Note: the PDK is modified. The flow below ran on ASAP7 with modified .lib files, in which the cells' delays, pin capacitances and power were randomly rescaled. The results are therefore not those of the original ASAP7. The other PDK files (.lef, .gds, wire RC) are unchanged.

$ cat config.mk
export PLATFORM = asap7
export DESIGN_NAME = apbdma_apb_backend_flat
export DESIGN_NICKNAME = d
export VERILOG_FILES = /design/src/rtl/apbdma_apb_backend_if.sv /design/src/rtl/apbdma_apb_backend.sv /design/src/flat_wrapper.sv
export SDC_FILE = /design/constraint.sdc
export NUM_CORES = 1
export LEC_CHECK = 0
export BC_NLDM_LIB_FILES = /design/modified/asap7sc7p5t_AO_RVT_FF_nldm_211120.lib /design/modified/asap7sc7p5t_INVBUF_RVT_FF_nldm_220122.lib /design/modified/asap7sc7p5t_OA_RVT_FF_nldm_211120.lib /design/modified/asap7sc7p5t_SIMPLE_RVT_FF_nldm_211120.lib /design/modified/asap7sc7p5t_SEQ_RVT_FF_nldm_220123.lib
export BUFFER_PORTS_ARGS = -buffer_cell BUFx4_ASAP7_75t_R
export CAP_MARGIN = 10
export CORE_MARGIN = 1
export CORE_UTILIZATION = 49
export CORNER = BC
export CTS_BUF_LIST = BUFx8_ASAP7_75t_R
export CTS_CLUSTER_SIZE = 16
export DETAILED_ROUTE_END_ITERATION = 7
export PLACE_DENSITY_LB_ADDON = 0.3
export SLEW_MARGIN = 5
export SYNTH_ARGS = -nofsm -noshare
export SYNTH_HDL_FRONTEND = slang
export SYNTH_SLANG_ARGS = --single-unit
export TNS_END_PERCENT = 100
$ cat constraint.sdc
# times in ps, capacitances in fF
create_clock -name clk_i -period 260 [get_ports clk_i]
set_clock_uncertainty 10 [all_clocks]
set_input_delay 13 -clock clk_i [delete_from_list [all_inputs] [get_ports clk_i]]
set_output_delay 13 -clock clk_i [all_outputs]
set_load 2 [all_outputs]
$ cat src/rtl/apbdma_apb_backend_if.sv
// apbdma_apb_backend_if
//   Bundles the command, write-beat, read-beat, APB4 and status signals of the
//   APB DMA backend into one interface.
//   Modports:
//     master : the backend itself. It takes commands and beats in, and drives
//              the APB request and the status outputs.
//     slave  : the surroundings (midend plus APB completer). This is the
//              mirror image of master.
//   Signal groups:
//     cmd_*   command handshake (addr, len = beats-1, write)
//     w_*     write beat from the midend
//     r_*     read beat to the midend
//     p*      APB4 request/completion
//     done_o / err_o  command completion pulse and its error status
interface apbdma_apb_backend_if #(
  parameter int AddrWidth = 32,
  parameter int DataWidth = 32,
  parameter int LenWidth  = 8
);
  logic                   cmd_valid_i;
  logic                   cmd_ready_o;
  logic [AddrWidth-1:0]   cmd_addr_i;
  logic [LenWidth-1:0]    cmd_len_i;
  logic                   cmd_write_i;

  logic [DataWidth-1:0]   w_data_i;
  logic [DataWidth/8-1:0] w_strb_i;
  logic                   w_valid_i;
  logic                   w_ready_o;

  logic [DataWidth-1:0]   r_data_o;
  logic                   r_valid_o;
  logic                   r_ready_i;

  logic [AddrWidth-1:0]   paddr_o;
  logic                   psel_o;
  logic                   penable_o;
  logic                   pwrite_o;
  logic [DataWidth-1:0]   pwdata_o;
  logic [DataWidth/8-1:0] pstrb_o;
  logic                   pready_i;
  logic [DataWidth-1:0]   prdata_i;
  logic                   pslverr_i;

  logic                   done_o;
  logic                   err_o;

  modport master (
    input  cmd_valid_i, cmd_addr_i, cmd_len_i, cmd_write_i,
    input  w_data_i, w_strb_i, w_valid_i,
    input  r_ready_i,
    input  pready_i, prdata_i, pslverr_i,
    output cmd_ready_o, w_ready_o, r_data_o, r_valid_o,
    output paddr_o, psel_o, penable_o, pwrite_o, pwdata_o, pstrb_o,
    output done_o, err_o
  );

  modport slave (
    output cmd_valid_i, cmd_addr_i, cmd_len_i, cmd_write_i,
    output w_data_i, w_strb_i, w_valid_i,
    output r_ready_i,
    output pready_i, prdata_i, pslverr_i,
    input  cmd_ready_o, w_ready_o, r_data_o, r_valid_o,
    input  paddr_o, psel_o, penable_o, pwrite_o, pwdata_o, pstrb_o,
    input  done_o, err_o
  );
endinterface

$ cat src/rtl/apbdma_apb_backend.sv
// apbdma_apb_backend
//   APB4 backend of a DMA engine. It accepts one command (start address,
//   beat count minus one, direction). It then runs one APB transfer per beat:
//     - for writes, it consumes one midend beat per APB write;
//     - for reads, it produces one midend beat per APB read.
//   At the end it pulses done_o, with err_o carrying the sticky OR of pslverr.
//   Ports:
//     clk_i  single clock, all logic on the rising edge
//     rst_i  synchronous, active-high reset
//     bus    apbdma_apb_backend_if.master. It carries the cmd / w / r
//            handshakes, the APB4 request/completion and done/err.
//   Optional feature (macro APBDMA_BACKEND_TIMEOUT_EN):
//     When the macro is defined, an ACCESS phase that sees no pready_i for
//     256 cycles completes as an error beat (read data 0). Without the macro,
//     ACCESS waits for pready_i forever.
module apbdma_apb_backend #(
  parameter int AddrWidth = 32,
  parameter int DataWidth = 32,
  parameter int LenWidth  = 8
) (
  input logic                   clk_i,
  input logic                   rst_i,
  apbdma_apb_backend_if.master  bus
);

  localparam int unsigned Bytes = DataWidth / 8;

  typedef enum logic [2:0] {
    IDLE,
    WAIT_W,
    SETUP,
    ACCESS,
    R_HOLD
  } state_t;

  state_t              state;
  logic [LenWidth-1:0] beat_cnt;
  logic                err_flag;
  logic                beat_end;
  logic                beat_err;
  logic                to_hit;

  function automatic logic [AddrWidth-1:0] next_addr(input logic [AddrWidth-1:0] a);
    // Natural wrap modulo 2^AddrWidth.
    return a + AddrWidth'(Bytes);
  endfunction

`ifdef APBDMA_BACKEND_TIMEOUT_EN
  logic [7:0] to_cnt;
  // The 256th ACCESS cycle without pready counts as an error completion.
  assign to_hit = (state == ACCESS) && !bus.pready_i && (to_cnt == 8'hFF);
`else
  assign to_hit = 1'b0;
`endif

  assign beat_end = (state == ACCESS) && (bus.pready_i || to_hit);
  // A timeout forces the error; otherwise the completer's pslverr decides.
  assign beat_err = to_hit ? 1'b1 : bus.pslverr_i;

  always_ff @(posedge clk_i) begin
    if (rst_i) begin
      state         <= IDLE;
      beat_cnt      <= '0;
      err_flag      <= 1'b0;
      bus.cmd_ready_o <= 1'b1;
      bus.w_ready_o <= 1'b0;
      bus.r_valid_o <= 1'b0;
      bus.r_data_o  <= '0;
      bus.psel_o    <= 1'b0;
      bus.penable_o <= 1'b0;
      bus.pwrite_o  <= 1'b0;
      bus.paddr_o   <= '0;
      bus.pwdata_o  <= '0;
      bus.pstrb_o   <= '0;
      bus.done_o    <= 1'b0;
      bus.err_o     <= 1'b0;
`ifdef APBDMA_BACKEND_TIMEOUT_EN
      to_cnt        <= '0;
`endif
    end else begin
      bus.done_o <= 1'b0;
      bus.err_o  <= 1'b0;
      case (state)
        IDLE: begin
          if (bus.cmd_valid_i && bus.cmd_ready_o) begin
            bus.paddr_o     <= bus.cmd_addr_i;
            bus.pwrite_o    <= bus.cmd_write_i;
            beat_cnt        <= bus.cmd_len_i;
            err_flag        <= 1'b0;
            bus.cmd_ready_o <= 1'b0;
            if (bus.cmd_write_i) begin
              bus.w_ready_o <= 1'b1;
              state         <= WAIT_W;
            end else begin
              // Reads never present write data or strobes on the bus.
              bus.pwdata_o  <= '0;
              bus.pstrb_o   <= '0;
              bus.psel_o    <= 1'b1;
              state         <= SETUP;
            end
          end
        end

        WAIT_W: begin
          if (bus.w_valid_i) begin
            bus.pwdata_o  <= bus.w_data_i;
            bus.pstrb_o   <= bus.w_strb_i;
            bus.w_ready_o <= 1'b0;
            bus.psel_o    <= 1'b1;
            state         <= SETUP;
          end
        end

        SETUP: begin
          bus.penable_o <= 1'b1;
          state         <= ACCESS;
`ifdef APBDMA_BACKEND_TIMEOUT_EN
          to_cnt        <= '0;
`endif
        end

        ACCESS: begin
`ifdef APBDMA_BACKEND_TIMEOUT_EN
          if (!beat_end) to_cnt <= to_cnt + 8'd1;
`endif
          if (beat_end) begin
            bus.psel_o    <= 1'b0;
            bus.penable_o <= 1'b0;
            err_flag      <= err_flag | beat_err;
            if (bus.pwrite_o) begin
              if (beat_cnt == '0) begin
                bus.done_o      <= 1'b1;
                bus.err_o       <= err_flag | beat_err;
                bus.cmd_ready_o <= 1'b1;
                state           <= IDLE;
              end else begin
                bus.paddr_o   <= next_addr(bus.paddr_o);
                beat_cnt      <= beat_cnt - LenWidth'(1);
                bus.w_ready_o <= 1'b1;
                state         <= WAIT_W;
              end
            end else begin
              bus.r_data_o  <= beat_err ? '0 : bus.prdata_i;
              bus.r_valid_o <= 1'b1;
              state         <= R_HOLD;
            end
          end
        end

        R_HOLD: begin
          if (bus.r_ready_i) begin
            bus.r_valid_o <= 1'b0;
            if (beat_cnt == '0) begin
              bus.done_o      <= 1'b1;
              bus.err_o       <= err_flag;
              bus.cmd_ready_o <= 1'b1;
              state           <= IDLE;
            end else begin
              bus.paddr_o <= next_addr(bus.paddr_o);
              beat_cnt    <= beat_cnt - LenWidth'(1);
              bus.psel_o  <= 1'b1;
              state       <= SETUP;
            end
          end
        end

        default: state <= IDLE;
      endcase
    end
  end

endmodule
$ cat src/flat_wrapper.sv
// flat-port wrapper written by rule: the top's interface ports become plain ports
module apbdma_apb_backend_flat 
#(
  parameter int AddrWidth = 32,
  parameter int DataWidth = 32,
  parameter int LenWidth  = 8
)
  (clk_i, rst_i, bus_cmd_valid_i, bus_cmd_addr_i, bus_cmd_len_i, bus_cmd_write_i, bus_w_data_i, bus_w_strb_i, bus_w_valid_i, bus_r_ready_i, bus_pready_i, bus_prdata_i, bus_pslverr_i, bus_cmd_ready_o, bus_w_ready_o, bus_r_data_o, bus_r_valid_o, bus_paddr_o, bus_psel_o, bus_penable_o, bus_pwrite_o, bus_pwdata_o, bus_pstrb_o, bus_done_o, bus_err_o);
  apbdma_apb_backend_if #(.AddrWidth(AddrWidth), .DataWidth(DataWidth), .LenWidth(LenWidth)) bus_i ();
  input logic clk_i;
  input logic rst_i;
  input wire logic [$bits(bus_i.cmd_valid_i)-1:0] bus_cmd_valid_i;
  input wire logic [$bits(bus_i.cmd_addr_i)-1:0] bus_cmd_addr_i;
  input wire logic [$bits(bus_i.cmd_len_i)-1:0] bus_cmd_len_i;
  input wire logic [$bits(bus_i.cmd_write_i)-1:0] bus_cmd_write_i;
  input wire logic [$bits(bus_i.w_data_i)-1:0] bus_w_data_i;
  input wire logic [$bits(bus_i.w_strb_i)-1:0] bus_w_strb_i;
  input wire logic [$bits(bus_i.w_valid_i)-1:0] bus_w_valid_i;
  input wire logic [$bits(bus_i.r_ready_i)-1:0] bus_r_ready_i;
  input wire logic [$bits(bus_i.pready_i)-1:0] bus_pready_i;
  input wire logic [$bits(bus_i.prdata_i)-1:0] bus_prdata_i;
  input wire logic [$bits(bus_i.pslverr_i)-1:0] bus_pslverr_i;
  output wire logic [$bits(bus_i.cmd_ready_o)-1:0] bus_cmd_ready_o;
  output wire logic [$bits(bus_i.w_ready_o)-1:0] bus_w_ready_o;
  output wire logic [$bits(bus_i.r_data_o)-1:0] bus_r_data_o;
  output wire logic [$bits(bus_i.r_valid_o)-1:0] bus_r_valid_o;
  output wire logic [$bits(bus_i.paddr_o)-1:0] bus_paddr_o;
  output wire logic [$bits(bus_i.psel_o)-1:0] bus_psel_o;
  output wire logic [$bits(bus_i.penable_o)-1:0] bus_penable_o;
  output wire logic [$bits(bus_i.pwrite_o)-1:0] bus_pwrite_o;
  output wire logic [$bits(bus_i.pwdata_o)-1:0] bus_pwdata_o;
  output wire logic [$bits(bus_i.pstrb_o)-1:0] bus_pstrb_o;
  output wire logic [$bits(bus_i.done_o)-1:0] bus_done_o;
  output wire logic [$bits(bus_i.err_o)-1:0] bus_err_o;
  assign bus_i.cmd_valid_i = bus_cmd_valid_i;
  assign bus_i.cmd_addr_i = bus_cmd_addr_i;
  assign bus_i.cmd_len_i = bus_cmd_len_i;
  assign bus_i.cmd_write_i = bus_cmd_write_i;
  assign bus_i.w_data_i = bus_w_data_i;
  assign bus_i.w_strb_i = bus_w_strb_i;
  assign bus_i.w_valid_i = bus_w_valid_i;
  assign bus_i.r_ready_i = bus_r_ready_i;
  assign bus_i.pready_i = bus_pready_i;
  assign bus_i.prdata_i = bus_prdata_i;
  assign bus_i.pslverr_i = bus_pslverr_i;
  assign bus_cmd_ready_o = bus_i.cmd_ready_o;
  assign bus_w_ready_o = bus_i.w_ready_o;
  assign bus_r_data_o = bus_i.r_data_o;
  assign bus_r_valid_o = bus_i.r_valid_o;
  assign bus_paddr_o = bus_i.paddr_o;
  assign bus_psel_o = bus_i.psel_o;
  assign bus_penable_o = bus_i.penable_o;
  assign bus_pwrite_o = bus_i.pwrite_o;
  assign bus_pwdata_o = bus_i.pwdata_o;
  assign bus_pstrb_o = bus_i.pstrb_o;
  assign bus_done_o = bus_i.done_o;
  assign bus_err_o = bus_i.err_o;
  apbdma_apb_backend #(.AddrWidth(AddrWidth), .DataWidth(DataWidth), .LenWidth(LenWidth)) u_core (.clk_i(clk_i), .rst_i(rst_i), .bus(bus_i));
endmodule
$ cat asap7_excerpts/config.mk
# Excerpt of asap7/config.mk
# The design's config.mk overrides what is set with ?=.
export DONT_USE_CELLS          = *x1p*_ASAP7* *xp*_ASAP7*
export DONT_USE_CELLS          += SDF* ICG*
export PLACE_DENSITY ?= 0.60
export MIN_ROUTING_LAYER       ?= M2
export MIN_CLK_ROUTING_LAYER   ?= M4
export MAX_ROUTING_LAYER       ?= M7
$ cat asap7_excerpts/tech.lef
# Excerpt of asap7/lef/asap7_tech_1x_201209.lef
LAYER M2
  TYPE ROUTING ;
  DIRECTION HORIZONTAL ;
  WIDTH 0.018 ;
  PITCH 0.045 0.036 ;
END M2
LAYER M3
  TYPE ROUTING ;
  DIRECTION VERTICAL ;
  PITCH 0.036 ;
  WIDTH 0.018 ;
END M3
LAYER M4
  TYPE ROUTING ;
  DIRECTION HORIZONTAL ;
  PITCH 0.048 ;
  WIDTH 0.024 ;
END M4
LAYER M5
  TYPE ROUTING ;
  DIRECTION VERTICAL ;
  PITCH 0.048 ;
  WIDTH 0.024 ;
END M5
LAYER M6
  TYPE ROUTING ;
  DIRECTION HORIZONTAL ;
  PITCH 0.064 ;
  WIDTH 0.032 ;
END M6
LAYER M7
  TYPE ROUTING ;
  DIRECTION VERTICAL ;
  PITCH 0.064 ;
  WIDTH 0.032 ;
  TYPE ROUTING ;
  DIRECTION VERTICAL ;
END M7
# Excerpt of asap7/lef/asap7sc7p5t_28_R_1x_220121a.lef
SITE asap7sc7p5t
  CLASS CORE ;
  SIZE 0.054 BY 0.270 ;
END asap7sc7p5t
$ cat asap7_excerpts/setRC.tcl
# Excerpt of asap7/setRC.tcl
# Resistance in kohm and capacitance in fF, per um of wire. Final timing uses extracted values instead.
set_layer_rc -layer M2 -resistance 4.62311E-02 -capacitance 1.84542E-01
set_layer_rc -layer M3 -resistance 3.63251E-02 -capacitance 1.53955E-01
set_layer_rc -layer M4 -resistance 2.03083E-02 -capacitance 1.89434E-01
set_layer_rc -layer M5 -resistance 1.93005E-02 -capacitance 1.71593E-01
set_layer_rc -layer M6 -resistance 1.18619E-02 -capacitance 1.76146E-01
set_layer_rc -layer M7 -resistance 1.25311E-02 -capacitance 1.47030E-01
set_wire_rc -signal -resistance 3.23151E-02 -capacitance 1.73323E-01
set_wire_rc -clock -resistance 5.13971E-02 -capacitance 1.44549E-01
$ cat asap7_excerpts/modified/cells.lib
/* modified .lib: these are not the original PDK's values */
/* An excerpt, not the whole library; the values are the modified ones that the flow read. Cells:
   for some kinds of gate, the type with the most total area after synthesis (run 1). It also covers
   part of the worst setup path after synthesis (run 1). Some of that path's arcs have their delay
   table, with only the index points near the path's slews and loads. The other tables are samples,
   cut to their first index points. All files have the units and conditions of the first. Everything
   else is left out. */
/* /design/modified/asap7sc7p5t_AO_RVT_FF_nldm_211120.lib (modified) */
library (asap7sc7p5t_AO_RVT_FF_nldm_211120) {
  delay_model : table_lookup;
  capacitive_load_unit (1,ff);
  leakage_power_unit : "1pW";
  time_unit : "1ps";
  voltage_unit : "1V";
  input_threshold_pct_fall : 50;
  input_threshold_pct_rise : 50;
  nom_voltage : 0.77;
  output_threshold_pct_fall : 50;
  output_threshold_pct_rise : 50;
  slew_lower_threshold_pct_fall : 10;
  slew_lower_threshold_pct_rise : 10;
  slew_upper_threshold_pct_fall : 90;
  slew_upper_threshold_pct_rise : 90;
  lu_table_template (delay_template_7x7_x1) {
    variable_1 : input_net_transition;
    variable_2 : total_output_net_capacitance;
  }
  power_lut_template (power_template_7x7_x1) {
    variable_1 : input_transition_time;
    variable_2 : total_output_net_capacitance;
  }
  cell (AO21x1_ASAP7_75t_R) {
    area : 0.08748;
    leakage_power () {
      value : 168.131;
    }
    pin (Y) {
      direction : output;
      function : "(A1 * A2) + (B)";
      timing () {
        related_pin : "A1";
        timing_sense : positive_unate;
        timing_type : combinational;
        cell_rise (delay_template_7x7_x1) {
          index_1 ("5, 10, 20");
          index_2 ("0.72, 1.44");
          values ( \
            "17.843, 21.1346", \
            "19.1135, 22.4105", \
            "21.217, 24.5743" \
          );
        }
      }
      internal_power () {
        related_pin : "B";
        when : "(!A1 * !A2)";
        rise_power (power_template_7x7_x1) {
          index_1 ("5, 10");
          index_2 ("0.72, 1.44");
          values ( \
            "0.175634, 0.183896", \
            "0.167201, 0.174" \
          );
        }
      }
    }
    pin (A1) {
      direction : input;
      capacitance : 0.688209;
    }
    pin (A2) {
      direction : input;
      capacitance : 0.703932;
    }
    pin (B) {
      direction : input;
      capacitance : 0.704254;
    }
  }
}
/* /design/modified/asap7sc7p5t_INVBUF_RVT_FF_nldm_220122.lib (modified) */
library (asap7sc7p5t_INVBUF_RVT_FF_nldm_211120) {
  lu_table_template (delay_template_7x7_x1) {
    variable_1 : input_net_transition;
    variable_2 : total_output_net_capacitance;
  }
  cell (BUFx2_ASAP7_75t_R) {
    area : 0.0729;
    leakage_power () {
      value : 130.468;
    }
    pin (Y) {
      direction : output;
      function : "A";
      timing () {
        related_pin : "A";
        timing_sense : positive_unate;
        timing_type : combinational;
        cell_rise (delay_template_7x7_x1) {
          index_1 ("5, 10, 20");
          index_2 ("1.44, 2.88, 5.76");
          values ( \
            "12.3197, 14.54, 18.477", \
            "13.8, 16.0146, 19.9541", \
            "16.4234, 18.6242, 22.5537" \
          );
        }
      }
    }
    pin (A) {
      direction : input;
      capacitance : 0.54819;
    }
  }
  cell (INVx1_ASAP7_75t_R) {
    area : 0.04374;
    leakage_power () {
      value : 68.1679;
    }
    pin (Y) {
      direction : output;
      function : "!A";
      timing () {
        related_pin : "A";
        timing_sense : negative_unate;
        timing_type : combinational;
        cell_rise (delay_template_7x7_x1) {
          index_1 ("5, 10, 20");
          index_2 ("0.72, 1.44, 2.88");
          values ( \
            "7.05284, 9.73459, 14.9859", \
            "9.05991, 12.0182, 17.2458", \
            "11.9003, 15.8298, 22.0218" \
          );
        }
      }
    }
    pin (A) {
      direction : input;
      capacitance : 0.642693;
    }
  }
}
/* /design/modified/asap7sc7p5t_OA_RVT_FF_nldm_211120.lib (modified) */
library (asap7sc7p5t_OA_RVT_FF_nldm_211120) {
  lu_table_template (delay_template_7x7_x1) {
    variable_1 : input_net_transition;
    variable_2 : total_output_net_capacitance;
  }
  cell (OA21x2_ASAP7_75t_R) {
    area : 0.10206;
    leakage_power () {
      value : 184.693;
    }
    pin (Y) {
      direction : output;
      function : "(A1 * B) + (A2 * B)";
      timing () {
        related_pin : "A2";
        timing_sense : positive_unate;
        timing_type : combinational;
        cell_rise (delay_template_7x7_x1) {
          index_1 ("10, 20");
          index_2 ("1.44, 2.88");
          values ( \
            "22.2341, 25.6363", \
            "25.8872, 29.2806" \
          );
        }
      }
    }
    pin (A1) {
      direction : input;
      capacitance : 0.698743;
    }
    pin (A2) {
      direction : input;
      capacitance : 0.732794;
    }
    pin (B) {
      direction : input;
      capacitance : 0.719043;
    }
  }
}
/* /design/modified/asap7sc7p5t_SIMPLE_RVT_FF_nldm_211120.lib (modified) */
library (asap7sc7p5t_SIMPLE_RVT_FF_nldm_250407) {
  lu_table_template (delay_template_7x7) {
    variable_1 : input_net_transition;
    variable_2 : total_output_net_capacitance;
  }
  power_lut_template (power_template_7x7) {
    variable_1 : input_transition_time;
    variable_2 : total_output_net_capacitance;
  }
  cell (AND2x2_ASAP7_75t_R) {
    area : 0.08748;
    cell_leakage_power : 139.826;
    leakage_power () {
      value : 139.826;
    }
    pin (Y) {
      direction : output;
      function : "(A * B)";
      internal_power () {
        related_pin : "B";
        rise_power (power_template_7x7) {
          index_1 ("5, 10");
          index_2 ("1.44, 2.88");
          values ( \
            "0.895085, 0.924975", \
            "0.88155, 0.907677" \
          );
        }
      }
    }
    pin (A) {
      direction : input;
      capacitance : 0.559872;
    }
    pin (B) {
      direction : input;
      capacitance : 0.571241;
    }
  }
  cell (AND3x4_ASAP7_75t_R) {
    area : 0.20412;
    pin (Y) {
      direction : output;
      function : "(A * B * C)";
      timing () {
        related_pin : "C";
        timing_sense : positive_unate;
        timing_type : combinational;
        cell_rise (delay_template_7x7) {
          index_1 ("20, 40, 80");
          index_2 ("2.88, 5.76");
          values ( \
            "40.3816, 45.5451", \
            "43.914, 49.182", \
            "48.7137, 54.1039" \
          );
        }
      }
    }
    pin (A) {
      direction : input;
      capacitance : 1.07441;
    }
    pin (B) {
      direction : input;
      capacitance : 1.0303;
    }
    pin (C) {
      direction : input;
      capacitance : 1.06543;
    }
  }
  cell (AND4x2_ASAP7_75t_R) {
    area : 0.11664;
    pin (Y) {
      direction : output;
      function : "(A * B * C * D)";
      timing () {
        related_pin : "B";
        timing_sense : positive_unate;
        timing_type : combinational;
        cell_rise (delay_template_7x7) {
          index_1 ("10, 20, 40");
          index_2 ("5.76, 11.52");
          values ( \
            "60.5929, 76.3059", \
            "64.0953, 79.8087", \
            "70.8657, 86.6506" \
          );
        }
      }
    }
    pin (A) {
      direction : input;
      capacitance : 0.65028;
    }
    pin (B) {
      direction : input;
      capacitance : 0.607506;
    }
    pin (C) {
      direction : input;
      capacitance : 0.605253;
    }
    pin (D) {
      direction : input;
      capacitance : 0.622807;
    }
  }
  cell (AND5x2_ASAP7_75t_R) {
    area : 0.2916;
    pin (Y) {
      direction : output;
      function : "(A * B * C * D * E)";
      timing () {
        related_pin : "E";
        timing_sense : positive_unate;
        timing_type : combinational;
        cell_rise (delay_template_7x7) {
          index_1 ("5, 10, 20, 40");
          index_2 ("5.76, 11.52, 23.04");
          values ( \
            "62.8255, 78.7272, 107.025", \
            "64.2558, 80.1637, 108.443", \
            "66.4127, 82.32, 110.618", \
            "69.4967, 85.4338, 113.774" \
          );
        }
      }
    }
    pin (A) {
      direction : input;
      capacitance : 1.07576;
    }
    pin (B) {
      direction : input;
      capacitance : 1.02821;
    }
    pin (C) {
      direction : input;
      capacitance : 1.05969;
    }
    pin (D) {
      direction : input;
      capacitance : 1.02672;
    }
    pin (E) {
      direction : input;
      capacitance : 1.01512;
    }
  }
  cell (NAND2x1_ASAP7_75t_R) {
    area : 0.08748;
    cell_leakage_power : 99.311;
    leakage_power () {
      value : 99.311;
    }
    pin (Y) {
      direction : output;
      function : "(!A) + (!B)";
      timing () {
        related_pin : "A";
        timing_sense : negative_unate;
        timing_type : combinational;
        cell_rise (delay_template_7x7) {
          index_1 ("5, 10");
          index_2 ("0.72, 1.44, 2.88");
          values ( \
            "13.8038, 17.3678, 24.2958", \
            "16.7213, 20.3066, 27.2817" \
          );
        }
      }
    }
    pin (A) {
      direction : input;
      capacitance : 0.798445;
    }
    pin (B) {
      direction : input;
      capacitance : 0.799607;
    }
  }
  cell (NOR2x1_ASAP7_75t_R) {
    area : 0.08748;
    cell_leakage_power : 109.178;
    leakage_power () {
      value : 109.178;
    }
    pin (Y) {
      direction : output;
      function : "(!A * !B)";
      timing () {
        related_pin : "A";
        timing_sense : negative_unate;
        timing_type : combinational;
        cell_rise (delay_template_7x7) {
          index_1 ("5, 10");
          index_2 ("0.72, 1.44");
          values ( \
            "7.89409, 10.0919", \
            "9.31204, 11.58" \
          );
        }
      }
    }
    pin (A) {
      direction : input;
      capacitance : 1.00228;
    }
    pin (B) {
      direction : input;
      capacitance : 1.01585;
    }
  }
  cell (OR3x1_ASAP7_75t_R) {
    area : 0.08748;
    cell_leakage_power : 112.85;
    leakage_power () {
      value : 112.85;
    }
    pin (Y) {
      direction : output;
      function : "(A) + (B) + (C)";
      timing () {
        related_pin : "A";
        timing_sense : positive_unate;
        timing_type : combinational;
        cell_rise (delay_template_7x7) {
          index_1 ("5, 10");
          index_2 ("0.72, 1.44");
          values ( \
            "10.6845, 12.9107", \
            "12.1897, 14.4187" \
          );
        }
      }
    }
    pin (A) {
      direction : input;
      capacitance : 0.614473;
    }
    pin (B) {
      direction : input;
      capacitance : 0.576396;
    }
    pin (C) {
      direction : input;
      capacitance : 0.607492;
    }
  }
  cell (XNOR2x2_ASAP7_75t_R) {
    area : 0.16038;
    cell_leakage_power : 302.555;
    leakage_power () {
      value : 302.555;
    }
    pin (Y) {
      direction : output;
      function : "(A * B) + (!A * !B)";
      timing () {
        related_pin : "A";
        timing_sense : non_unate;
        timing_type : combinational;
        cell_rise (delay_template_7x7) {
          index_1 ("5, 10, 20");
          index_2 ("1.44, 2.88");
          values ( \
            "23.2235, 25.763", \
            "24.5176, 27.0631", \
            "26.7824, 29.3247" \
          );
        }
      }
    }
    pin (A) {
      direction : input;
      capacitance : 0.974016;
    }
    pin (B) {
      direction : input;
      capacitance : 0.912906;
    }
  }
}
/* /design/modified/asap7sc7p5t_SEQ_RVT_FF_nldm_220123.lib (modified) */
library (asap7sc7p5t_SEQ_RVT_FF_nldm_220123) {
  lu_table_template (delay_template_7x7) {
    variable_1 : input_net_transition;
    variable_2 : total_output_net_capacitance;
  }
  power_lut_template (passive_power_template_7x1) {
    variable_1 : input_transition_time;
  }
  cell (DFFHQNx1_ASAP7_75t_R) {
    area : 0.2916;
    leakage_power () {
      value : 257.694;
    }
    pin (QN) {
      direction : output;
      function : "IQN";
      timing () {
        related_pin : "CLK";
        timing_sense : non_unate;
        timing_type : rising_edge;
        cell_rise (delay_template_7x7) {
          index_1 ("5, 10");
          index_2 ("1.44, 2.88, 5.76");
          values ( \
            "34.4902, 39.5556, 48.034", \
            "35.9159, 40.9871, 49.4846" \
          );
        }
      }
    }
    pin (CLK) {
      direction : input;
      capacitance : 0.584651;
      internal_power () {
        when : "(!D * !QN)";
        fall_power (passive_power_template_7x1) {
          index_1 ("5, 10, 20");
          values ( \
            "0.934321, 0.926779, 0.920067" \
          );
        }
      }
    }
    pin (D) {
      direction : input;
      capacitance : 0.695912;
    }
    ff (IQN,IQNN) {
      clocked_on : "CLK";
      next_state : "!D";
    }
  }
}
# results with the modified .lib
# Word-level counts from Yosys, hierarchy flattened
# Index checks and enable logic that the tools add are counted.
# totals
ff_bits	120
output_inout_bits	108
# op_classes
n_eq_ne	14
muxes	67
n_reduce_logical	21
bitwise	2
n_addsub	2
# op_table
cell	count
$mux 32	9
$pmux 32 s3	1
$pmux 32 s2	1
$mux 8	5
$add 32x3->32 const B	1
$mux 1	30
$pmux 8 s3	1
$mux 3	5
$pmux 3 s5	1
$ne 2x2->1 const B	7
$reduce_and 7->1	2
$mux 4	3
$reduce_and 4->1	3
$pmux 1 s2	5
$logic_not 8->1	1
$pmux 4 s2	1
$reduce_bool 2->1	4
$sub 8x1->8 const B	1
$eq 3x2->1 const B	2
$ne 2x1->1 const B	3
$pmux 1 s3	2
$reduce_and 3->1	2
$reduce_bool 3->1	2
$reduce_and 5->1	1
other kinds (10)	13

# Logic depth before layout (Yosys ltp)
# Gate-level depths: netlist (run 1).
# depth
depth_word	5
ltp_mapped	10
ltp_nobuf	6

# Worst setup path after synthesis (run 1)
# Ideal clock, no wire load.
# synth_timing
path_kind	reg-to-reg
startpoint	register u_core.beat_cnt[1]
endpoint	register u_core.bus.err_o (netlist name)
arrival_ps	270.8
path_stages_with_launch	6
setup_slack_ps	-35.1
setup_ps	14.3
t_required_ps	235.7
period_less_slack_ps	295.1
path_cell_list	DFFHQNx1 AND4x2 AND3x4 AND3x4 AND5x2 OA21x2
# synth_between
elab_chain_cells	5
word_cells_on_any_way	7
# synth_rtl
item	line_no	text
start, declared	apbdma_apb_backend.sv:37	logic [LenWidth-1:0] beat_cnt;
start signal, assigned	apbdma_apb_backend.sv:88	beat_cnt <= bus.cmd_len_i;
start signal, assigned	apbdma_apb_backend.sv:138	beat_cnt <= beat_cnt - LenWidth'(1);
start signal, assigned	apbdma_apb_backend.sv:160	beat_cnt <= beat_cnt - LenWidth'(1);
$logic_not 8->1 (*)	apbdma_apb_backend.sv:131, apbdma_apb_backend.sv:153	
$mux 1	apbdma_apb_backend.sv:131	if (beat_cnt == '0) begin
$mux 1	apbdma_apb_backend.sv:130	if (bus.pwrite_o) begin
$mux 1	apbdma_apb_backend.sv:126	if (beat_end) begin
$pmux 1 s2 (*)	apbdma_apb_backend.sv:83	case (state)
# Mark *: on every way between the ends. The rest lies on a longest branch, timed or not.
# A chain may end at the register's enable or synchronous reset.

# Final worst setup path (run 1)
# layout_timing
startpoint	register u_core.beat_cnt[1]
endpoint	register u_core.beat_cnt[5]
# layout_between
elab_chain_cells	5
word_cells_on_any_way	7
# layout_rtl
item	line_no
$sub 8x1->8 / $logic_not 8->1 (equally long branches)	-
$mux 8 (*)	apbdma_apb_backend.sv:131, apbdma_apb_backend.sv:153
$mux 8	apbdma_apb_backend.sv:130
$mux 8	apbdma_apb_backend.sv:126
$pmux 8 s3 (*)	apbdma_apb_backend.sv:83
# Mark *: on every way between the ends. The rest lies on a longest branch, timed or not. The select of a mux whose other input is x is not followed.

# Use of the excerpt's cells after synthesis (run 1)
# synth_cell_usage
cell_type	count	area_um2
DFFHQNx1	120	34.992
AO21x1	94	8.223
AND2x2	85	7.436
INVx1	126	5.511
OA21x2	46	4.695
BUFx2	54	3.937
NAND2x1	28	2.449
NOR2x1	21	1.837
OR3x1	20	1.750
AND3x4	2	0.408
XNOR2x2	2	0.321
AND5x2	1	0.292
AND4x2	2	0.233
types not in the excerpt (22)	215	23.415
total	816	95.499

# Worst setup path after synthesis (run 1), arc by arc
# Ideal clock, no wire load.
# synth_path_start
path_kind	reg-to-reg
launch_clk_at_ps	0.0
# synth_arcs
cell_type	arc	edge_in_out	in_slew_ps	fanout	load_cap_fF	cell_delay_ps
DFFHQNx1	CLK->QN	rise->rise	0.0	5	3.59	40.2
AND4x2	B->Y	rise->rise	27.8	6	5.89	67.1
AND3x4	C->Y	rise->rise	45.0	5	4.57	47.6
AND3x4	C->Y	rise->rise	23.7	3	2.50	40.4
AND5x2	E->Y	rise->rise	17.9	1	0.73	52.1
OA21x2	A2->Y	rise->rise	18.3	1	0.70	23.5
# synth_capture
arrival_ps	270.8
t_required_ps	235.7
setup_slack_ps	-35.1

# results with the modified .lib
==> impl_metrics.env, run 1 <==
export IMPL_outcome="finished with violations"
export IMPL_violations="negative setup slack"
export IMPL_synth_sequential_area_ratio=0.366
export IMPL_antenna_left=0
export IMPL_clk_latency_ps=45
export IMPL_viasPerCell=6.86
export IMPL_peakVddDrop_uv=11300
export IMPL_via_count=8501
export IMPL_numCtsBuffers=17
export IMPL_first_global_vias=7970
export IMPL_reg2reg_depth=8
export IMPL_die_y_um=16.0
export IMPL_drive_gt1_frac=0.488
export IMPL_wl_m4_um=249
export IMPL_synth_seq_cells=120
export IMPL_cp_required_ps=281
export IMPL_final_util=0.702
export IMPL_rsz0062_at_grt="yes"
export IMPL_die_w_um=16.0
export IMPL_fill_cells=1049
export IMPL_max_freq_ghz=3.64
export IMPL_crit_fanout=16
export IMPL_tritoncts="done"
export IMPL_holdCritPathClass="input pin to flop"
export IMPL_drtIter0Drc=266
export IMPL_whs_path_depth=3
export IMPL_wl_per_cell_um=1.96
export IMPL_syn_area_sq_um=95.5
export IMPL_yosys_top_cells_area="DFFHQNx1 (37%), AO21x1 (8.6%), AND2x2 (7.8%)"
export IMPL_regToRegSetupSlack_ps=-14
export IMPL_period_minus_slack_ps=274
export IMPL_synth_commonest_cells="INVx1 (126), DFFHQNx1 (120), AO21x1 (94), AND2x2 (85), BUFx2 (54)"
export IMPL_max_slew_margin=0.661
export IMPL_core_rowCount=51
export IMPL_drt_pass1_iter_count=4
export IMPL_synth_most_common_cell="INVx1"
export IMPL_clk_path_buf_depth=2
export IMPL_clk_pin_slew_ps=12
export IMPL_grt_max_degree=52
export IMPL_hold_violations=0
export IMPL_powerDensity_nw_per_um2=36400
export IMPL_setup_viol=38
export IMPL_worstSetupPathType="flop to flop"
export IMPL_area_delta_synth_final_pct=41.0
export IMPL_num_io_pins=224
export IMPL_synth_fp_nets=932
export IMPL_crit_path_end_kind="flop"
export IMPL_final_nets=1240
export IMPL_diodes=0
export IMPL_r2r_start="u_core.beat_cnt[1]"
export IMPL_yosysTopAreaCellShare=0.366
export IMPL_slowest_stage="AND4x2"
export IMPL_stdcell_area_sq_um=135
export IMPL_globalRouteTotalUtil=0.114
export IMPL_yosysWarnings=1
export IMPL_synth_distinct_cells=35
export IMPL_gp_congestion=0.557
export IMPL_cp_arrival_ps=295
export IMPL_drv_slew=0
export IMPL_startpoint_type="flop"
export IMPL_hold_start="bus_cmd_addr_i[1]"
export IMPL_postRouteWirelength_um=2430
export IMPL_grt_pass1_wl_um=3830
export IMPL_ys_flop_type="DFFHQNx1"
export IMPL_initial_core_util=0.498
export IMPL_hpwl_um=1760
export IMPL_cts_htree_levels=4
export IMPL_worst_pin_slew_ps=108
export IMPL_synth_area_leader_cell="DFFHQNx1"
export IMPL_core_area_sq_um=192
export IMPL_min_period_over_period=1.06
export IMPL_path_cells="AND4x2, NAND2x2, AND2x4, AO21x1, BUFx6f, BUFx6f, AO21x1, AOI21x1"
export IMPL_syn_area_per_cell_sq_um=0.117
export IMPL_max_stage_delay_ps=55
export IMPL_drv_cap=0
export IMPL_r2r_end="u_core.beat_cnt[5]"
export IMPL_setup_tns_ps=-248
export IMPL_postPlaceCellArea_sq_um=126
export IMPL_grt_ovfl_total=0
export IMPL_synth_async_reset_ratio=0
export IMPL_leakagePower_nw=157
export IMPL_wl_m2_um=936
export IMPL_die_area_sq_um=255
export IMPL_cts_sinks=120
export IMPL_port_buffers=223
export IMPL_fin_ws_ps=-14.4
export IMPL_cts_root_buffer="BUFx8"
export IMPL_route_m3_wl_um=1120
export IMPL_syn_inst=816
export IMPL_min_to="u_core.bus.paddr_o[1]"
export IMPL_route_detailed_drc=0
-- worst max path at each step --
stage	startpoint	to	slack, ps
2_1_floorplan	u_core.beat_cnt[1]	u_core.bus.err_o	-35
3_3_place_gp	u_core.beat_cnt[2]	u_core.bus.err_o	-19
3_5_place_dp	u_core.beat_cnt[2]	u_core.bus.paddr_o[19]	-23
4_1_cts	u_core.beat_cnt[3]	u_core.bus.paddr_o[19]	-13
5_1_grt	u_core.state[0]	u_core.bus.paddr_o[19]	-20
6_report	u_core.beat_cnt[1]	u_core.beat_cnt[5]	-14
-- worst max-delay path, delay by kind of cell (launching register included) --
| family | cells | cell delay, ps |
|---|---|---|
| AO/OA/AOI/OAI | 3 | 69 |
| flip-flops | 1 | 36 |
| AND/OR/NAND/NOR | 3 | 103 |
| buffers and inverters | 2 | 34 |
-- logic make-up (layout without fill, tap and decap cells) --
group                  count (synthesis)  after routing  share of synthesized area
flip-flops                           120            120                      0.366
XOR/XNOR                               2              2                    0.00336
buffers and inverters                191            512                      0.110
AO/OA/AOI/OAI                        223            223                      0.244
AND/OR/NAND/NOR                      280            280                      0.276
-- registers in the layout, summed over array words and instances, names as in the netlist, 3 cells and up --
name                 flops
u_core.bus.paddr_o      32
u_core.beat_cnt          8
u_core.bus.r_data_o     32
u_core.bus.pwdata_o     32
u_core.state             3
u_core.bus.pstrb_o       4
-- metal layers --
layer  share of wire  global-route usage  up-vias
M1                 -                   -     3400
M2              0.38               0.267     4433
M3              0.46               0.211      539
M4              0.10              0.0351      129
M5             0.052              0.0438        0
M6                 0                   0        0
M7                 0                   0        -
-- where the power goes --
part	internal, W	switching [W]	total, W
Sequential	0.00125	0.0000894	0.00134
Combinational	0.00171	0.00115	0.00286
Clock	0.000371	0.000329	0.000700
-- metrics by stage --
stage	total power, W	hold slack [ps]	cells	setup slack, ps
after floorplan	0.00312	20.7	816	-35.0
after global placement	0.00388	38.3	1176	-19.5
after detailed placement	0.00389	38.6	1176	-22.8
after CTS	0.00479	0.452	1228	-13.3
after global routing	0.00502	0.0839	1239	-20.0
final	0.00490	1.64	1239	-14.4
-- repair_timing --
item | CTS | global route
gates cloned | 1 | 2
hold buffers | 9 | 1
endpoints found under the setup margin | 74 | 85
resized for setup | 20 | 19
setup buffers | 10 | 8
pin swaps | 16 | 19
endpoints found under the hold margin | 9 | 1
-- layout by cell type, fill, tap and decap left out, types with 3 or more instances in the layout --
cell        n
BUFx4     223
INVx1     125
DFFHQNx1  120
AO21x1     93
BUFx3      89
AND2x2     79
OA21x2     46
AND3x1     43
AND4x1     42
BUFx6f     26
NAND2x1    24
NOR2x1     20
OR3x1      19
AO32x1     18
OAI21x1    18
OR4x1      17
BUFx8      17
AOI21x1    16
OA211x2    14
BUFx2      10
AND2x4      7
OR5x1       7
AO221x1     6
NAND2x2     5
OR2x2       5
INVx4       5
INVx2       4
INVx3       4
AOI211x1    4
AO22x1      4
AOI221x1    3
INVx6       3
-- final cells by class --
type,instances,area [sq um],share of cell area
Sequential cell,120,35.0,0.260
Inverter,127,5.63,0.0418
Multi-Input combinational cell,505,50.8,0.377
Clock buffer,17,2.97,0.0221
Clock inverter,15,1.25,0.00931
Timing Repair Buffer,353,36.0,0.268
Tap cell,102,2.97,0.0221
Note: power is estimated with default switching activity, not from simulation.
==> run 2: changes to the inputs <==
--- a/config.mk
+++ b/config.mk
@@ -9,7 +9,7 @@
 export BUFFER_PORTS_ARGS = -buffer_cell BUFx4_ASAP7_75t_R
 export CAP_MARGIN = 10
 export CORE_MARGIN = 1
-export CORE_UTILIZATION = 49
+export CORE_UTILIZATION = 53
 export CORNER = BC
 export CTS_BUF_LIST = BUFx8_ASAP7_75t_R
 export CTS_CLUSTER_SIZE = 16
==> constraint.sdc (replaced) <==
# times in ps, capacitances in fF
create_clock -name clk_i -period 310 [get_ports clk_i]
set_clock_uncertainty 10 [all_clocks]
set_input_delay 15.5 -clock clk_i [delete_from_list [all_inputs] [get_ports clk_i]]
set_output_delay 15.5 -clock clk_i [all_outputs]
set_load 2 [all_outputs]
# results with the modified .lib
==> run 2 against run 1 <==
Effect of this change:
- the flow now finishes without violations
- flip-flop and latch count unchanged
- cell area down 7.2%
- critical endpoint is now u_core.bus.paddr_o[25]
- global-route usage about the same
- utilization up 0.31 points
- largest power group unchanged
- wire length down 8.1%
- final cell count down 6.9%
- clock power down 17%
- die area down 6.6%
==> impl_metrics.env, run 2 (same netlist as run 1, synthesis figures left out) <==
export IMPL_core_area_sq_um=177
export IMPL_p_sw_w=0.00120
export IMPL_diodes=0
export IMPL_globalRouteTotalUtil=0.114
export IMPL_outcome="finished clean"
export IMPL_cp_arrival_ps=324
export IMPL_p_int_w=0.00237
export IMPL_rsz0062_at_grt="no"
export IMPL_post_cts_resized=0
export IMPL_via_count=8089
export IMPL_final_nets=1158
export IMPL_min_to="u_core.bus.r_valid_o"
export IMPL_peakVddDrop_uv=9090
export IMPL_reg2reg_depth=7
export IMPL_drv_slew=0
export IMPL_p_clk_frac=0.163
export IMPL_clk_pin_slew_ps=12
export IMPL_cts_hold_fix_buffers=7
export IMPL_whs_path_depth=3
export IMPL_period_minus_slack_ps=303
export IMPL_port_buffers=223
export IMPL_cp_required_ps=332
export IMPL_route_detailed_drc=0
export IMPL_layout_commonest_cell="BUFx4"
export IMPL_numCtsBuffers=17
export IMPL_clk_path_buf_depth=2
export IMPL_r2r_start="u_core.beat_cnt[2]"
export IMPL_cts_sinks=120
export IMPL_worstSetupPathType="flop to flop"
export IMPL_setup_viol=0
export IMPL_comb_power_share=0.509
export IMPL_min_period_over_period=0.977
export IMPL_tritoncts="done"
export IMPL_powerDensity_nw_per_um2=28500
export IMPL_wl_per_cell_um=1.94
export IMPL_r2r_end="u_core.bus.paddr_o[25]"
export IMPL_drt_pass1_iter_count=4
export IMPL_grt_pass1_wl_um=3580
export IMPL_leakagePower_nw=139
export IMPL_hpwl_um=1660
export IMPL_swShare=0.336
export IMPL_viasPerCell=7.02
export IMPL_mostFrequentLayoutCells="BUFx4 (223), INVx1 (125), DFFHQNx1 (120)"
export IMPL_max_slew_margin=0.702
export IMPL_die_area_sq_um=238
export IMPL_holdCritPathClass="input pin to flop"
export IMPL_grt_ovfl_total=0
export IMPL_cts_htree_levels=4
export IMPL_antenna_left=0
export IMPL_num_io_pins=224
export IMPL_reg_top3="u_core.bus.paddr_o: 32 flops, u_core.bus.pwdata_o: 32 flops, u_core.bus.r_data_o: 32 flops"
export IMPL_crit_path_end_kind="flop"
export IMPL_drive_gt1_frac=0.444
export IMPL_final_util=0.705
export IMPL_hold_start="bus_r_ready_i"
export IMPL_sequentialPowerShare=0.327
export IMPL_hold_violations=0
export IMPL_die_y_um=15.4
export IMPL_crit_fanout=30
export IMPL_startpoint_type="flop"
export IMPL_worst_pin_slew_ps=95.5
export IMPL_initial_core_util=0.539
export IMPL_gp_congestion=0.572
export IMPL_regToRegSetupSlack_ps=7
export IMPL_clk_latency_ps=45
export IMPL_area_delta_synth_final_pct=30.8
export IMPL_stdcell_count=1153
export IMPL_drtIter0Drc=211
export IMPL_postRouteWirelength_um=2240
export IMPL_first_global_vias=7496
export IMPL_whs_ps=2.72
export IMPL_grt_max_degree=62
export IMPL_drv_cap=0
export IMPL_setup_tns_ps=0
export IMPL_p_total_w=0.00356
export IMPL_core_rowCount=49
export IMPL_die_w_um=15.4
export IMPL_dp_cells=1114
export IMPL_max_freq_ghz=3.30
export IMPL_postCtsSetupBuffers=0
export IMPL_cts_root_buffer="BUFx8"
-- run 2: cell types whose count changed in the layout (fill, tap and decap cells not counted), sizes merged --
cell / change
BUF: -82
-- run 2: worst max-delay path: stages, from the launching register on --
cell and delay, ps:
DFFHQNx1 42, AND4x2 61, NAND2x2 19, AND2x4 34
AO21x1 28, BUFx6f 22, OA211x2 49, AOI211x1 17
-- run 2: cell type report --
class / count / area (sq um)
clock buffers: 17 / 2.97
clock inverters: 15 / 1.25
fillers: 955 / 52.3
inverters: 127 / 5.58
multi-input cells: 505 / 50.1
flip-flops and latches: 120 / 35.0
well taps: 98 / 2.86
repair buffers: 271 / 27.1
-- run 2: worst max path at each step --
stage / startpoint / to / slack [ps]
CTS: u_core.beat_cnt[2] / u_core.bus.paddr_o[25] / 11
global route: u_core.beat_cnt[2] / u_core.bus.paddr_o[25] / 1
detailed placement: u_core.state[2] / u_core.bus.paddr_o[21] / 11
global placement: u_core.state[2] / u_core.bus.paddr_o[21] / 15
floorplan: u_core.beat_cnt[1] / u_core.bus.err_o / 15
finish: u_core.beat_cnt[2] / u_core.bus.paddr_o[25] / 7
-- run 2: power groups by stage --
| stage | Sequential [W] | Clock, W | Combinational [W] |
|---|---|---|---|
| 2_1_floorplan | 0.00118 | 0 | 0.00142 |
| 5_1_grt | 0.00117 | 0.000606 | 0.00188 |
| 4_1_cts | 0.00116 | 0.000586 | 0.00182 |
| 6_report | 0.00117 | 0.000582 | 0.00181 |
| 3_5_place_dp | 0.00119 | 0 | 0.00181 |
| 3_3_place_gp | 0.00119 | 0 | 0.00180 |
-- run 2: stage by stage --
step,area (sq um),setup slack (ps)
4_1_cts,125,10.5
3_5_place_dp,120,10.9
2_1_floorplan,95.5,14.9
6_report,125,7.23
3_3_place_gp,120,15.1
5_1_grt,125,1.26
-- run 2: routing by layer --
layer,GRT usage,wire [um],up-vias
M1,-,-,3236
M2,0.263,856,4180
M3,0.213,1030,525
M4,0.0355,216,148
M5,0.0464,130,0
M6,0,0,0
M7,0,0,-
==> run 3: changes to the inputs <==
--- a/config.mk
+++ b/config.mk
@@ -5,6 +5,7 @@
 export SDC_FILE = /design/constraint.sdc
 export NUM_CORES = 1
 export LEC_CHECK = 0
+export ABC_AREA = 1
 export BC_NLDM_LIB_FILES = /design/modified/asap7sc7p5t_AO_RVT_FF_nldm_211120.lib /design/modified/asap7sc7p5t_INVBUF_RVT_FF_nldm_220122.lib /design/modified/asap7sc7p5t_OA_RVT_FF_nldm_211120.lib /design/modified/asap7sc7p5t_SIMPLE_RVT_FF_nldm_211120.lib /design/modified/asap7sc7p5t_SEQ_RVT_FF_nldm_220123.lib
 export BUFFER_PORTS_ARGS = -buffer_cell BUFx4_ASAP7_75t_R
 export CAP_MARGIN = 10
# results with the modified .lib
==> run 3 against run 2 <==
Effect of this change:
- utilization is 0.91 points lower
- non-clock buffer count is 7 lower
- sequential power grew 22%
- critical path type unchanged
- largest cell class unchanged
==> impl_metrics.env, run 3 <==
export IMPL_rsz0062_at_grt="no"
export IMPL_reg_top3="u_core.bus.paddr_o: 32 flops, u_core.bus.pwdata_o: 32 flops, u_core.bus.r_data_o: 32 flops"
export IMPL_layout_commonest_cell="BUFx4"
export IMPL_hpwl_um=1710
export IMPL_grt_ovfl_total=0
export IMPL_viasPerCell=6.46
export IMPL_ys_flop_type="DFFHQNx1"
export IMPL_synth_async_reset_ratio=0
export IMPL_setup_tns_ps=0
export IMPL_path_cells="INVx8, NAND2x2, NOR3x1, NOR2x2, NAND2x2, NOR2x2, NOR2x2, BUFx6f, NAND2x1, AOI21x1"
export IMPL_first_global_vias=7683
export IMPL_synth_area_leader_cell="DFFHQNx1"
export IMPL_startpoint_type="flop"
export IMPL_cts_root_buffer="BUFx8"
export IMPL_core_area_sq_um=198
export IMPL_crit_path_end_kind="flop"
export IMPL_cp_required_ps=332
export IMPL_globalRouteTotalUtil=0.107
export IMPL_synth_commonest_cells="INVx1 (188), NOR2x1 (150), DFFHQNx1 (120), AO21x1 (76), OA21x2 (53)"
export IMPL_die_w_um=16.2
export IMPL_max_stage_delay_ps=52
export IMPL_syn_area_sq_um=106
export IMPL_final_nets=1253
export IMPL_drv_slew=0
export IMPL_worstSetupPathType="flop to flop"
export IMPL_critPathMostFrequentCell="NOR2x2"
export IMPL_leakagePower_nw=142
export IMPL_postRouteWirelength_um=2280
export IMPL_tritoncts="done"
export IMPL_peakVddDrop_uv=9760
export IMPL_cp_arrival_ps=318
export IMPL_yosysTopAreaCellShare=0.329
export IMPL_area_delta_synth_final_pct=29.6
export IMPL_antenna_left=0
export IMPL_die_area_sq_um=261
export IMPL_clk_path_buf_depth=2
export IMPL_synth_sequential_area_ratio=0.329
export IMPL_holdCritPathClass="input pin to flop"
export IMPL_via_count=8096
export IMPL_hold_violations=0
export IMPL_synth_distinct_cells=33
export IMPL_num_io_pins=224
export IMPL_worst_pin_slew_ps=162
export IMPL_drive_gt1_frac=0.387
export IMPL_postCtsSetupBuffers=0
export IMPL_max_slew_margin=0.495
export IMPL_powerDensity_nw_per_um2=32000
export IMPL_syn_area_per_cell_sq_um=0.118
export IMPL_setup_viol=0
export IMPL_gp_congestion=0.552
export IMPL_port_buffers=223
export IMPL_period_minus_slack_ps=296
export IMPL_clk_pin_slew_ps=13
export IMPL_grt_max_degree=53
export IMPL_route_detailed_drc=0
export IMPL_yosysWarnings=1
export IMPL_outcome="finished clean"
export IMPL_cts_htree_levels=4
export IMPL_numCtsBuffers=17
export IMPL_cts_sinks=120
export IMPL_mostFrequentLayoutCells="BUFx4 (223), INVx1 (187), NOR2x1 (149)"
export IMPL_core_rowCount=52
export IMPL_grt_pass1_wl_um=3680
export IMPL_initial_core_util=0.537
export IMPL_min_period_over_period=0.953
export IMPL_yosys_top_cells_area="DFFHQNx1 (33%), NOR2x1 (12%), INVx1 (7.7%)"
export IMPL_syn_inst=903
export IMPL_diodes=0
export IMPL_synth_seq_cells=120
export IMPL_drt_pass1_iter_count=4
export IMPL_clk_latency_ps=47
export IMPL_crit_fanout=17
export IMPL_slowest_stage="DFFHQNx2"
export IMPL_drtIter0Drc=96
export IMPL_max_freq_ghz=3.38
export IMPL_synth_fp_nets=1019
export IMPL_p_total_w=0.00440
export IMPL_wl_per_cell_um=1.81
export IMPL_die_y_um=16.2
export IMPL_drv_cap=0
export IMPL_synth_most_common_cell="INVx1"
-- run 3: logic make-up after synthesis --
kind of cell | Yosys count | share of synthesized area
AOI/OAI and AO/OA | 254 | 0.272
xor gates and xnor gates | 10 | 0.0151
buffers and inverters | 243 | 0.122
DFF | 120 | 0.329
and+or+nand+nor | 276 | 0.261
-- run 3: per-layer routing --
metal | GRT usage | routed length [um] | up-vias
M7 | 0 | 0 | -
M2 | 0.252 | 888 | 4119
M3 | 0.196 | 1010 | 499
M6 | 0 | 0 | 0
M1 | - | - | 3337
M5 | 0.0413 | 117 | 0
M4 | 0.0377 | 257 | 141
-- run 3: cell type report --
class                           instances  area (sq um)
Sequential cell                       120          35.0
Inverter                              194          8.78
Fill cell                            1059          60.2
Multi-Input combinational cell        540          58.4
Tap cell                              104          3.03
Timing Repair Buffer                  264          26.6
Clock buffer                           17          2.97
Clock inverter                         15          2.90
-- run 3: metrics by stage --
stage                     instance area [sq um]  worst slack (ps)  std cells  hold slack (ps)  utilization
after floorplan                             106              44.3        903             16.0            -
after global placement                      131              12.5       1205             34.1        0.660
after detailed placement                    131              10.4       1205             34.1        0.660
after CTS                                   138              11.8       1254            0.159        0.696
after global routing                        138              4.84       1254            0.697        0.696
final                                       138              14.5       1254             1.48        0.696
-- run 3: power by group --
part	total (W)	switching, W	internal, W
clock network	0.000635	0.000308	0.000328
registers	0.00143	0.000195	0.00123
logic	0.00234	0.00112	0.00121
-- run 3: path summary, 6_finish.rpt --
check | slack [ps] | cells past startpoint | from | to
setup / recovery | 14 | 10 | u_core.state[0] | u_core.bus.paddr_o[2]
hold reg to reg | 35 | 1 | u_core.bus.pwdata_o[17] | u_core.bus.pwdata_o[17]
setup reg to reg | 14 | 10 | u_core.state[0] | u_core.bus.paddr_o[2]
hold / removal | 1 | 4 | bus_cmd_len_i[1] | u_core.beat_cnt[1]
-- run 3: worst max-delay path, delay by kind of cell, from the launching register on --
kind | cells | cell delay, ps
and+or+nand+nor | 7 | 158
DFF | 1 | 52
buffers and inverters | 2 | 40
AOI/OAI and AO/OA | 1 | 15
-- run 3: timing repair --
item | 4_1_cts | 5_1_grt
gates resized for setup | 0 | 1
setup endpoints to repair | 0 | 4
hold buffers | 17 | 0
hold endpoints to repair | 17 | 0
